## src/rtl/irq_encoder.sv

```systemverilog
// Purpose : registered priority encoder; edge-latches request lines into a pending set and offers one masked index at a time.
// Latency : request before edge k sets oPND after edge k, and the offer (oVLD=1) appears after edge k+1; all outputs are registered.
// Backpressure: an offer holds oVLD/oSEL frozen until iACK; ack is followed by at least one oVLD=0 cycle before the next offer.
// Optional: define IRQ_ENCODER_ROTATE_EN for round-robin priority; otherwise the highest index wins.
module irq_encoder #(
    parameter int SEL_SIZE = 3,
    parameter int ONE_COLD = 0,
    localparam int REQ_SIZE = 2 ** SEL_SIZE
) (
    input  logic                iCLK,
    input  logic                iRST,
    input  logic [REQ_SIZE-1:0] iREQ,
    input  logic [REQ_SIZE-1:0] iMSK,
    input  logic                iACK,
    output logic                oVLD,
    output logic [SEL_SIZE-1:0] oSEL,
    output logic [REQ_SIZE-1:0] oPND
);

    typedef enum logic {
        IDLE  = 1'b0,
        OFFER = 1'b1
    } state_t;

    state_t              state;
    logic [REQ_SIZE-1:0] req;
    logic [REQ_SIZE-1:0] msk;
    logic [REQ_SIZE-1:0] req_prev;
    logic [REQ_SIZE-1:0] rise;
    logic [REQ_SIZE-1:0] clr;
    logic [REQ_SIZE-1:0] eligible;
    logic [SEL_SIZE-1:0] win;
    logic                ack_take;

    // Internally everything is active-high; 1-cold inputs are inverted once here.
    assign req = (ONE_COLD != 0) ? ~iREQ : iREQ;
    assign msk = (ONE_COLD != 0) ? ~iMSK : iMSK;

    assign rise     = req & ~req_prev;
    assign ack_take = (state == OFFER) && iACK;
    assign clr      = ack_take ? (REQ_SIZE'(1) << oSEL) : '0;
    // Mask only gates eligibility; pending bits survive while masked.
    assign eligible = oPND & ~msk;

`ifdef IRQ_ENCODER_ROTATE_EN
    logic [SEL_SIZE-1:0] last_grant;

    // Round-robin: search downward starting just below the last granted index, wrapping at zero.
    always_comb begin
        logic                found;
        logic [SEL_SIZE-1:0] idx;
        win   = '0;
        found = 1'b0;
        idx   = '0;
        for (int i = 1; i <= REQ_SIZE; i++) begin
            idx = last_grant - SEL_SIZE'(i);
            if (!found && eligible[idx]) begin
                win   = idx;
                found = 1'b1;
            end
        end
    end

    // Remember which index was last serviced so the search starts below it next time.
    always_ff @(posedge iCLK) begin
        if (iRST) begin
            last_grant <= SEL_SIZE'(REQ_SIZE - 1);
        end else if (ack_take) begin
            last_grant <= oSEL;
        end
    end
`else
    // Fixed priority: the highest eligible index wins (later loop iterations override).
    always_comb begin
        win = '0;
        for (int i = 0; i < REQ_SIZE; i++) begin
            if (eligible[i]) begin
                win = SEL_SIZE'(i);
            end
        end
    end
`endif

    // Edge capture, pending bookkeeping and the offer/ack state machine; a new rise beats a same-cycle clear.
    always_ff @(posedge iCLK) begin
        if (iRST) begin
            state    <= IDLE;
            oVLD     <= 1'b0;
            oSEL     <= '0;
            oPND     <= '0;
            req_prev <= '0;
        end else begin
            req_prev <= req;
            oPND     <= (oPND & ~clr) | rise;
            case (state)
                IDLE: begin
                    if (|eligible) begin
                        oSEL  <= win;
                        oVLD  <= 1'b1;
                        state <= OFFER;
                    end
                end
                OFFER: begin
                    if (iACK) begin
                        oVLD  <= 1'b0;
                        state <= IDLE;
                    end
                end
                default: begin
                    oVLD  <= 1'b0;
                    state <= IDLE;
                end
            endcase
        end
    end

endmodule

```

## config.mk

```make
export PLATFORM = asap7
export DESIGN_NAME = irq_encoder
export DESIGN_NICKNAME = d
export VERILOG_FILES = /design/src/rtl/irq_encoder.sv
export SDC_FILE = /design/constraint.sdc
export NUM_CORES = 1
export LEC_CHECK = 0
export BUFFER_PORTS_ARGS = -buffer_cell BUFx2_ASAP7_75t_R
export CAP_MARGIN = 10
export CORE_ASPECT_RATIO = 0.7
export CORE_UTILIZATION = 48
export CORNER = TC
export CTS_CLUSTER_SIZE = 10
export DETAILED_ROUTE_END_ITERATION = 12
export GPL_TIMING_DRIVEN = 0
export PLACE_DENSITY = 0.76
export SKIP_LAST_GASP = 1
export SYNTH_ARGS = -nofsm -noshare
export SYNTH_HDL_FRONTEND = slang
export SYNTH_SLANG_ARGS = --single-unit
export TNS_END_PERCENT = 20
```

## constraint.sdc

```tcl
# times in ps, capacitances in fF
create_clock -name iCLK -period 240 [get_ports iCLK]
set_input_delay 24 -clock iCLK [delete_from_list [all_inputs] [get_ports iCLK]]
set_output_delay 24 -clock iCLK [all_outputs]
set_load 2 [all_outputs]
```

; Word level (Yosys, flattened, before mapping)
; Index checks and enable logic that the tools add are counted.
[op_classes]
n_eq_ne = 2
n_shift = 1
n_mux = 14
bitwise_logic = 8
n_reduce_logical = 4
[ops]
columns = op, n
row1 = 8-bit bitwise AND, 3
row2 = 8-bit NOT, 3
row3 = 3-bit 2-to-1 mux, 5
row4 = 8-bit 2-to-1 mux, 1
row5 = 8-bit bitwise OR, 1
row6 = 8-bit OR reduction, 1
row7 = 1-bit by 3-bit << shifter with 8-bit output (first input constant), 1
row8 = 1-bit 2-to-1 mux, 5
row9 = 2-bit != test (second input constant), 2
row10 = 1-bit case mux with 2 select lines, 2
row11 = 2-bit AND reduction, 2
row12 = 2-bit 2-to-1 mux, 1
row13 = 1-bit logical AND, 1
row14 = 1-bit NOT, 1
[totals]
reg_bits = 21
inputBits = 19
wordCells = 34

; Logic depth before layout (Yosys ltp)
; Gate-level depths: netlist of run 1.
[logic_depth]
depth_word = 9
mapped_depth = 4
depth_no_buf = 4

; Worst setup path after synthesis of run 1
; Ideal clock, no wire load.
[synth_path]
path_kind = register to register
from = register oPND[5]
to = register oSEL[0]
arrival_ps = 180.1
path_slack_ps = 39.8
path_stages_with_launch = 5
n_path_buf = 0
period_less_slack_ps = 200.2
cell_sequence = DFFHQNx1 > OAI22x1 > OR4x1 > NAND2x1 > OA211x2
[synth_between]
elab_chain_len = 4
[synth_lines]
columns = item, line_no
row1 = start: declaration, 17  ; output logic [REQ_SIZE-1:0] oPND
row2 = start signal: assignment, 94  ; oPND <= (oPND & ~clr) | rise;
row3 = 8-bit bitwise AND *, 43  ; assign eligible = oPND & ~msk;
row4 = 3-bit 2-to-1 mux (3 in a row), 77  ; if (eligible[i]) begin
row5 = end signal: assignment, 98  ; oSEL <= win;
row6 = end: declaration, 16  ; output logic [SEL_SIZE-1:0] oSEL,
; Every way passes the cells marked *; elsewhere a longest branch is shown, timed or not.
; A chain may end at the register's enable or synchronous reset.

; Final worst setup path of run 1
; Same ends and word-level chain as after synthesis.

==> results of run 1 <==
==> state kept, by name, indices dropped and copies added (netlist names) <==
name	cells
state	1
oSEL	3
oVLD	1
oPND	8
req_prev	8
==> routing by layer <==
| metal | routed length (um) | part of all wire (%) | global-route usage, % | vias to the layer above |
|---|---|---|---|---|
| M1 | - | - | - | 408 |
| M2 | 100 | 41 | 12.8 | 497 |
| M3 | 104 | 43 | 12.8 | 59 |
| M4 | 20 | 8.2 | 3.40 | 22 |
| M5 | 18 | 7.4 | 3.24 | 0 |
| M6 | 0 | 0 | 0 | 0 |
| M7 | 0 | 0 | 0 | - |
==> cells in the final DEF (no fill, tap or decap) <==
master	instances
AND2x2	8
AO21x1	5
AO222x2	1
AO32x1	9
AOI21x1	1
BUFx2	44
BUFx24	1
DFFHQNx1	21
INVx1	16
INVx2	3
NAND2x1	2
NOR2x1	2
OA211x2	3
OA21x2	2
OA22x2	1
OAI22x1	4
OR2x2	4
OR3x1	8
OR4x1	1
==> cells by family (layout without fill, tap and decap cells) <==
| group | count (synthesis) | in the layout | synth area share [%] |
|---|---|---|---|
| AOI/OAI and AO/OA | 26 | 26 | 24.8 |
| and+or+nand+nor | 25 | 25 | 17.8 |
| DFF | 21 | 21 | 49.6 |
| buffers and inverters | 20 | 64 | 7.68 |
==> how the worst min path moves through the flow <==
stage / to / slack, ps
4_1_cts: req_prev[4] / 4
6_report: req_prev[0] / 6
3_5_place_dp: req_prev[1] / 49
2_1_floorplan: req_prev[0] / 32
5_1_grt: req_prev[0] / 2
3_3_place_gp: req_prev[6] / 49
==> power by group through the flow <==
| stage | registers [mW] | logic [mW] | clock network, mW |
|---|---|---|---|
| floorplan | 0.128 | 0.0364 | 0 |
| CTS | 0.125 | 0.0567 | 0.0886 |
| finish | 0.125 | 0.0565 | 0.0873 |
| detailed placement | 0.129 | 0.0537 | 0 |
| global placement | 0.129 | 0.0533 | 0 |
| global route | 0.125 | 0.0594 | 0.0911 |
==> timing repair <==
| action | CTS | global route |
|---|---|---|
| setup endpoints to repair | 0 | 0 |
| hold buffers | 10 | 0 |
| endpoints found under the hold margin | 10 | 0 |
==> worst max-delay path, stage by stage, from the launching register on <==
cell and delay, ps:
DFFHQNx1 72, OAI22x1 21, OR4x1 47, NAND2x1 27, OA211x2 34
==> area by class of cell <==
type,instances,area share (%)
Clock buffer,4,3.91
Multi-Input combinational cell,51,31.4
Inverter,19,5.21
Sequential cell,21,36.5
Tap cell,30,5.21
Timing Repair Buffer,40,17.4
Buffer,1,0.434
==> through the flow <==
stage,hold WS [ps],instance area (um2)
floorplan,31.8,12.3
global placement,48.8,15.4
detailed placement,49.0,15.4
CTS,4.40,16.8
global route,2.41,16.8
finish,5.94,16.8
==> results.json, run 1 <==
{
  "power_frac_seq_pct": 46.5,
  "place.gp.congestion": 0.474,
  "floorplan.initialDensity_pct": 50.8,
  "die_x_um": 8.06,
  "layout-drive-gt1-share_pct": 49.3,
  "drt-wirelength-per-cell_um": 1.46,
  "io_pins": 31,
  "postCtsResizedCells": 0,
  "clock_skew_ps": 5.35,
  "async_reset_ff_share_pct": 0,
  "ir_drop_uv": 3800,
  "cts.sinks": 21,
  "grt_start_max_net_pins": 14,
  "yosysSeqAreaShare_pct": 49.6,
  "cap_violations": 0,
  "regArea_um2": 6.12,
  "setup_viol": 0,
  "p_sw_mw": 0.0700,
  "antenna_cells": 0,
  "ys_seq_elements": 21,
  "grt_pass1_wl_um": 396,
  "remaining_drc_errors": 0,
  "crit_required_ps": 276,
  "p_leak_nw": 13.5,
  "hpwl_um": 199,
  "crit_path_start": "oPND[5]",
  "yosys_warnings": 1,
  "cp-start-kind": "flop",
  "syn-num-nets": 111,
  "htree_num_levels": 1,
  "cts_tree": "done",
  "switching_share_pct": 26.0,
  "drt_pass1_iterations": 2,
  "worstSetupPathType": "flop to flop",
  "fin_util_pct": 69.1,
  "relSlewSlack_pct": 78.4,
  "grt_setup_unrepaired": "no",
  "insertion_delay_ps": 49,
  "critPathCapture": "oSEL[0]",
  "grt_overflow_total": 0,
  "hold_path.class": "primary input to flop",
  "via_per_inst": 5.94,
  "hold_depth": 3,
  "multi_input_area_um2": 5.26,
  "synth_top_area_share_pct": 49.6,
  "final_max_slew_viol_count": 0,
  "grt_pass1_vias": 1025,
  "power_mw": 0.269,
  "synth_ff_type": "DFFHQNx1",
  "postRouteAntennaNets": 0,
  "r2r_slack_ps": 25,
  "pre_cts_ws_ps": 30.1,
  "wirelength_um": 243,
  "fin_setup_tns_ps": 0,
  "root_buffer": "BUFx2",
  "critPathMaxFanout": 4,
  "outcome": "finished clean",
  "die_h_um": 6.24,
  "cp-end-kind": "flop",
  "worst_slack_ps": 24.7,
  "track_usage_pct": 6.51,
  "postSynthAreaPerCell_um2": 0.134,
  "die_area_um2": 50.3,
  "clk_pin_slew_ps": 39,
  "tightest_slew_ps": 69.0,
  "r2r_end": "oSEL[0]",
  "powerDensity_nw_per_um2": 16000,
  "layout_min_cycle_time_ps": 215,
  "vias": 986,
  "placed_cells": 152,
  "ff2ff_path_depth": 4,
  "clkPwrFrac_pct": 32.5,
  "worstHoldStart": "iREQ[0]",
  "area_delta_synth_final_pct": 36.0,
  "r2r-start": "oPND[5]",
  "port_buffers": 30,
  "max-clock-path-buffers": 2,
  "synth.most_common_cell": "DFFHQNx1",
  "synth_top_area_cell": "DFFHQNx1",
  "yosys-top-cells-count": "21 x DFFHQNx1, 16 x INVx1, 9 x AO32x1",
  "nets": 156,
  "internal_power_mw": 0.199,
  "hold_viol": 0,
  "cp_data_arrival_time_ps": 251,
  "p_comb_share_pct": 21.0,
  "cts_made_buffers": 3,
  "first_iter_violations": 11,
  "synth_area_leaders": "DFFHQNx1 50%, AO32x1 8.5%, AND2x2 5.7%, INVx1 5.7%, OR3x1 5.7%",
  "placement_rows": 15,
  "fin_crit_sh_pct": 89.7,
  "yosysUniqueCellTypes": 18,
  "clock.fmax_mhz": 4650,
  "cts_setup_buffers": 0,
  "fillers": 128,
  "synthCells": 92,
  "core_um2": 24.3,
  "syn_area_um2": 12.3,
  "final_cells": 166
}
No activity file was read; power rests on OpenSTA's default activity.
==> inputs of run 2 (changes only) <==
--- a/config.mk
+++ b/config.mk
@@ -5,15 +5,14 @@
 export SDC_FILE = /design/constraint.sdc
 export NUM_CORES = 1
 export LEC_CHECK = 0
-export BUFFER_PORTS_ARGS = -buffer_cell BUFx2_ASAP7_75t_R
 export CAP_MARGIN = 10
 export CORE_ASPECT_RATIO = 0.7
 export CORE_UTILIZATION = 48
 export CORNER = TC
 export CTS_CLUSTER_SIZE = 10
 export DETAILED_ROUTE_END_ITERATION = 12
-export GPL_TIMING_DRIVEN = 0
-export PLACE_DENSITY = 0.76
+export DONT_BUFFER_PORTS = 1
+export PLACE_DENSITY = 0.65
 export SKIP_LAST_GASP = 1
 export SYNTH_ARGS = -nofsm -noshare
 export SYNTH_HDL_FRONTEND = slang
==> results.json, run 2 (synthesis results as in run 1) <==
{
  "fillers": 134,
  "track_usage_pct": 6.54,
  "cp.depth": 4,
  "grt_start_max_net_pins": 20,
  "wirelength_um": 248,
  "first_iter_violations": 22,
  "cap_violations": 0,
  "antenna_cells": 0,
  "crit_family": "simple AND/OR/NAND/NOR gates",
  "layout-drive-gt1-share_pct": 40.0,
  "pre_cts_ws_ps": 28.3,
  "postRouteAntennaNets": 0,
  "clk_pin_slew_ps": 38,
  "die_area_um2": 50.3,
  "fin_util_pct": 61.9,
  "die_h_um": 6.24,
  "fin_setup_tns_ps": 0,
  "worst_slack_ps": 22.3,
  "layout_commonest_cell": "BUFx2",
  "drt-wirelength-per-cell_um": 1.71,
  "postPlaceCellArea_um2": 13.1,
  "path_cells": "OAI22x1, OR4x1, NAND2x1, OA211x2",
  "powerDensity_nw_per_um2": 15500,
  "hold_path.class": "primary input to flop",
  "drt_pass1_iterations": 2,
  "layout_min_cycle_time_ps": 218,
  "final_max_slew_viol_count": 0,
  "max-clock-path-buffers": 2,
  "relSlewSlack_pct": 66.4,
  "io_pins": 31,
  "setup_viol": 0,
  "core_um2": 24.3,
  "placement_rows": 15,
  "clock.fmax_mhz": 4590,
  "htree_num_levels": 1,
  "p_leak_nw": 11.7,
  "insertion_delay_ps": 48,
  "holdWs_ps": 6.08,
  "hpwl_um": 189,
  "tightest_slew_ps": 108,
  "grt_pass1_vias": 903,
  "regArea_um2": 6.12,
  "grt_overflow_total": 0,
  "cts.sinks": 21,
  "clock_skew_ps": 5.59,
  "largestRegisters": "oPND x8, req_prev x8, oSEL x3",
  "critical_path.slowest_cell": "DFFHQNx1",
  "design_area_um2": 15.0,
  "cts_made_buffers": 3,
  "placed_cells": 121,
  "grt_pass1_wl_um": 389,
  "fin_crit_sh_pct": 90.7,
  "mostFrequentLayoutCells": "23 x BUFx2, 21 x DFFHQNx1, 16 x INVx1, 9 x AO32x1",
  "crit_required_ps": 276,
  "cts_tree": "done",
  "vias": 902,
  "critPathMaxFanout": 4,
  "die_x_um": 8.06,
  "grt_setup_unrepaired": "no",
  "cp-end-kind": "flop",
  "outcome": "finished clean",
  "multi_input_area_um2": 5.26,
  "place.gp.congestion": 0.471,
  "ir_drop_uv": 2490,
  "worstSetupPathType": "flop to flop",
  "cts_setup_buffers": 0,
  "floorplan.initialDensity_pct": 50.8,
  "cp_data_arrival_time_ps": 253,
  "critPathBufInv": 0,
  "area_delta_synth_final_pct": 21.7,
  "hold_viol": 0,
  "final_cells": 145,
  "crit_path_max_incr_delay_ps": 73,
  "ff2ff_path_depth": 4,
  "remaining_drc_errors": 0,
  "hold_depth": 3,
  "port_buffers": 0,
  "cp-start-kind": "flop",
  "power_mw": 0.233,
  "postCtsResizedCells": 0,
  "nets": 135,
  "via_per_inst": 6.22,
  "root_buffer": "BUFx2"
}
==> run 2: changes by cell type in the layout (fill, tap and decap cells not counted), sizes merged <==
| cell | change |
|---|---|
| BUF | -21 |
==> run 2: power breakdown <==
part	switching (mW)	internal (mW)	leakage (nW)
registers	0.0104	0.114	4.79
logic	0.0233	0.0229	6.37
clock network	0.0319	0.0304	0.512
==> run 2: cell type report <==
class | count | area share (%)
inverter | 19 | 5.83
tap | 30 | 5.83
sequential | 21 | 40.8
timing repair buffer | 20 | 9.71
multi-input combinational | 51 | 35.0
clock buffer | 4 | 2.82
==> run 2: layer usage <==
metal	GRT usage [%]	wire length [um]	part of all wire [%]
M3	11.8	97	39
M5	4.10	27	11
M6	0	0	0
M7	0	0	0
M2	13.0	94	38
M4	3.64	29	12
==> run 2: repair_timing <==
| action | in CTS | in global routing |
|---|---|---|
| endpoints found under the setup margin | 0 | 0 |
| endpoints found under the hold margin | 19 | 0 |
| hold buffers | 20 | 0 |
==> run 2: final timing paths <==
path                    start           to  slack (ps)
setup / recovery      oPND[5]      oSEL[0]          22
hold / removal        iREQ[0]  req_prev[0]           6
setup reg to reg      oPND[5]      oSEL[0]          22
hold reg to reg   req_prev[3]      oPND[3]          49
==> run 2: worst reg2reg max path: stages, from the launching register on <==
cell	delay [ps]
DFFHQNx1	73
OAI22x1	21
OR4x1	48
NAND2x1	28
OA211x2	34
==> inputs of run 3 (changes only) <==
--- a/config.mk
+++ b/config.mk
@@ -12,7 +12,8 @@
 export CTS_CLUSTER_SIZE = 10
 export DETAILED_ROUTE_END_ITERATION = 12
 export DONT_BUFFER_PORTS = 1
-export PLACE_DENSITY = 0.65
+export MAX_ROUTING_LAYER = M5
+export PLACE_DENSITY_LB_ADDON = 0.12
 export SKIP_LAST_GASP = 1
 export SYNTH_ARGS = -nofsm -noshare
 export SYNTH_HDL_FRONTEND = slang
==> results.json, run 3 (synthesis results as in run 1) <==
{
  "outcome": "finished clean",
  "worstSetupPathType": "flop to flop",
  "critical_path.slowest_cell": "DFFHQNx1",
  "cp-end-kind": "flop",
  "fillers": 139,
  "path_cells": "OAI22x1, OR4x1, NAND2x1, OA211x2",
  "track_usage_pct": 8.48,
  "die_x_um": 8.06,
  "crit_path_start": "oPND[5]",
  "root_buffer": "BUFx2",
  "mostFrequentLayoutCells": "23 x BUFx2, 21 x DFFHQNx1, 16 x INVx1, 9 x AO32x1",
  "layout_min_cycle_time_ps": 216,
  "nets": 135,
  "area_delta_synth_final_pct": 21.7,
  "fin_util_pct": 61.9,
  "critPathMaxFanout": 4,
  "insertion_delay_ps": 48,
  "hold_path_end": "req_prev[0]",
  "design_area_um2": 15.0,
  "wirelength_um": 251,
  "drt_pass1_iterations": 2,
  "largestRegisters": "oPND x8, req_prev x8, oSEL x3",
  "r2r-start": "oPND[5]",
  "layout_commonest_cell": "BUFx2",
  "cp-start-kind": "flop",
  "crit_path_max_incr_delay_ps": 73,
  "grt_setup_unrepaired": "no",
  "grt_pass1_vias": 908,
  "floorplan.initialDensity_pct": 50.8,
  "cts.sinks": 21,
  "hold_depth": 3,
  "ir_drop_uv": 3370,
  "wl_m2_um": 93,
  "layout-drive-gt1-share_pct": 40.0,
  "wl_m4_um": 25,
  "die_area_um2": 50.3,
  "placed_cells": 121,
  "remaining_drc_errors": 0,
  "cap_violations": 0,
  "vias": 913,
  "p_leak_nw": 11.7,
  "via_per_inst": 6.30,
  "final_max_slew_viol_count": 0,
  "drt-wirelength-per-cell_um": 1.73,
  "crit_family": "simple AND/OR/NAND/NOR gates",
  "fin_crit_sh_pct": 90.1,
  "clk_pin_slew_ps": 37,
  "postPlaceCellArea_um2": 13.1,
  "ff2ff_path_depth": 4,
  "max-clock-path-buffers": 2,
  "core_um2": 24.3,
  "final_cells": 145,
  "worst_slack_ps": 23.7,
  "cts_tree": "done",
  "crit_required_ps": 275,
  "port_buffers": 0,
  "cp_data_arrival_time_ps": 252,
  "htree_num_levels": 1,
  "grt_start_max_net_pins": 20,
  "holdWs_ps": 7.28,
  "postRouteAntennaNets": 0,
  "grt_pass1_wl_um": 388,
  "place.gp.congestion": 0.509,
  "worstHoldStart": "iREQ[0]",
  "cts_setup_buffers": 0,
  "setup_viol": 0,
  "io_pins": 31,
  "wl_m3_um": 107,
  "first_iter_violations": 25,
  "powerDensity_nw_per_um2": 15500,
  "clock_skew_ps": 4.73,
  "grt_overflow_total": 0,
  "relSlewSlack_pct": 64.7,
  "hpwl_um": 188,
  "tightest_slew_ps": 113,
  "antenna_cells": 0,
  "clock.fmax_mhz": 4620,
  "die_h_um": 6.24,
  "critPathBufInv": 0,
  "r2r_slack_ps": 24,
  "hold_viol": 0,
  "hold_path.class": "primary input to flop",
  "fin_setup_tns_ps": 0,
  "power_mw": 0.233,
  "placement_rows": 15,
  "pre_cts_ws_ps": 28.9,
  "r2r_end": "oSEL[0]",
  "cts_made_buffers": 3
}
[run 3: cell counts in the layout (fill, tap and decap cells not counted)]
Identical to the previous run, type by type.
[run 3: repair_timing]
| action | in CTS | in global routing |
|---|---|---|
| resized for setup | 0 | 0 |
| hold buffers | 20 | 0 |
| hold endpoints to repair | 19 | 0 |
[run 3: final cells by class]
| class | instances | area, um2 | area share, % |
|---|---|---|---|
| Timing Repair Buffer | 20 | 1.46 | 9.71 |
| Tap cell | 30 | 0.875 | 5.83 |
| Multi-Input combinational cell | 51 | 5.26 | 35.0 |
| Sequential cell | 21 | 6.12 | 40.8 |
| Clock buffer | 4 | 0.423 | 2.82 |
| Inverter | 19 | 0.875 | 5.83 |
[run 3: layer usage]
layer  global-route usage [%]  up-vias  part of all wire, %
M4                       3.81       22                   10
M6                          -        0                    0
M2                       12.4      460                   37
M5                       3.43        0                  9.6
M7                          -        -                    0
M1                          -      366                    -
M3                       12.5       65                   43
[run 3: power by group]
| group | switching, mW | internal [mW] | total (mW) | leakage, nW |
|---|---|---|---|---|
| Sequential | 0.0103 | 0.114 | 0.125 | 4.79 |
| Combinational | 0.0232 | 0.0227 | 0.0459 | 6.40 |
| Clock | 0.0315 | 0.0304 | 0.0618 | 0.512 |
| Total | 0.0650 | 0.168 | 0.233 | 11.7 |
[run 3: how the worst max path moves through the flow]
stage | to | slack (ps) | depth (start not counted)
after floorplan | oSEL[0] | 40 | 4
after global placement | oSEL[1] | 35 | 4
after detailed placement | oSEL[1] | 29 | 4
after CTS | oSEL[0] | 25 | 4
after global routing | oSEL[1] | 20 | 4
final | oSEL[0] | 24 | 4
[run 3: worst register-to-register path, stage delays in order, from the launching register on]
cell and delay (ps):
DFFHQNx1 73, OAI22x1 21, OR4x1 48, NAND2x1 28
OA211x2 35
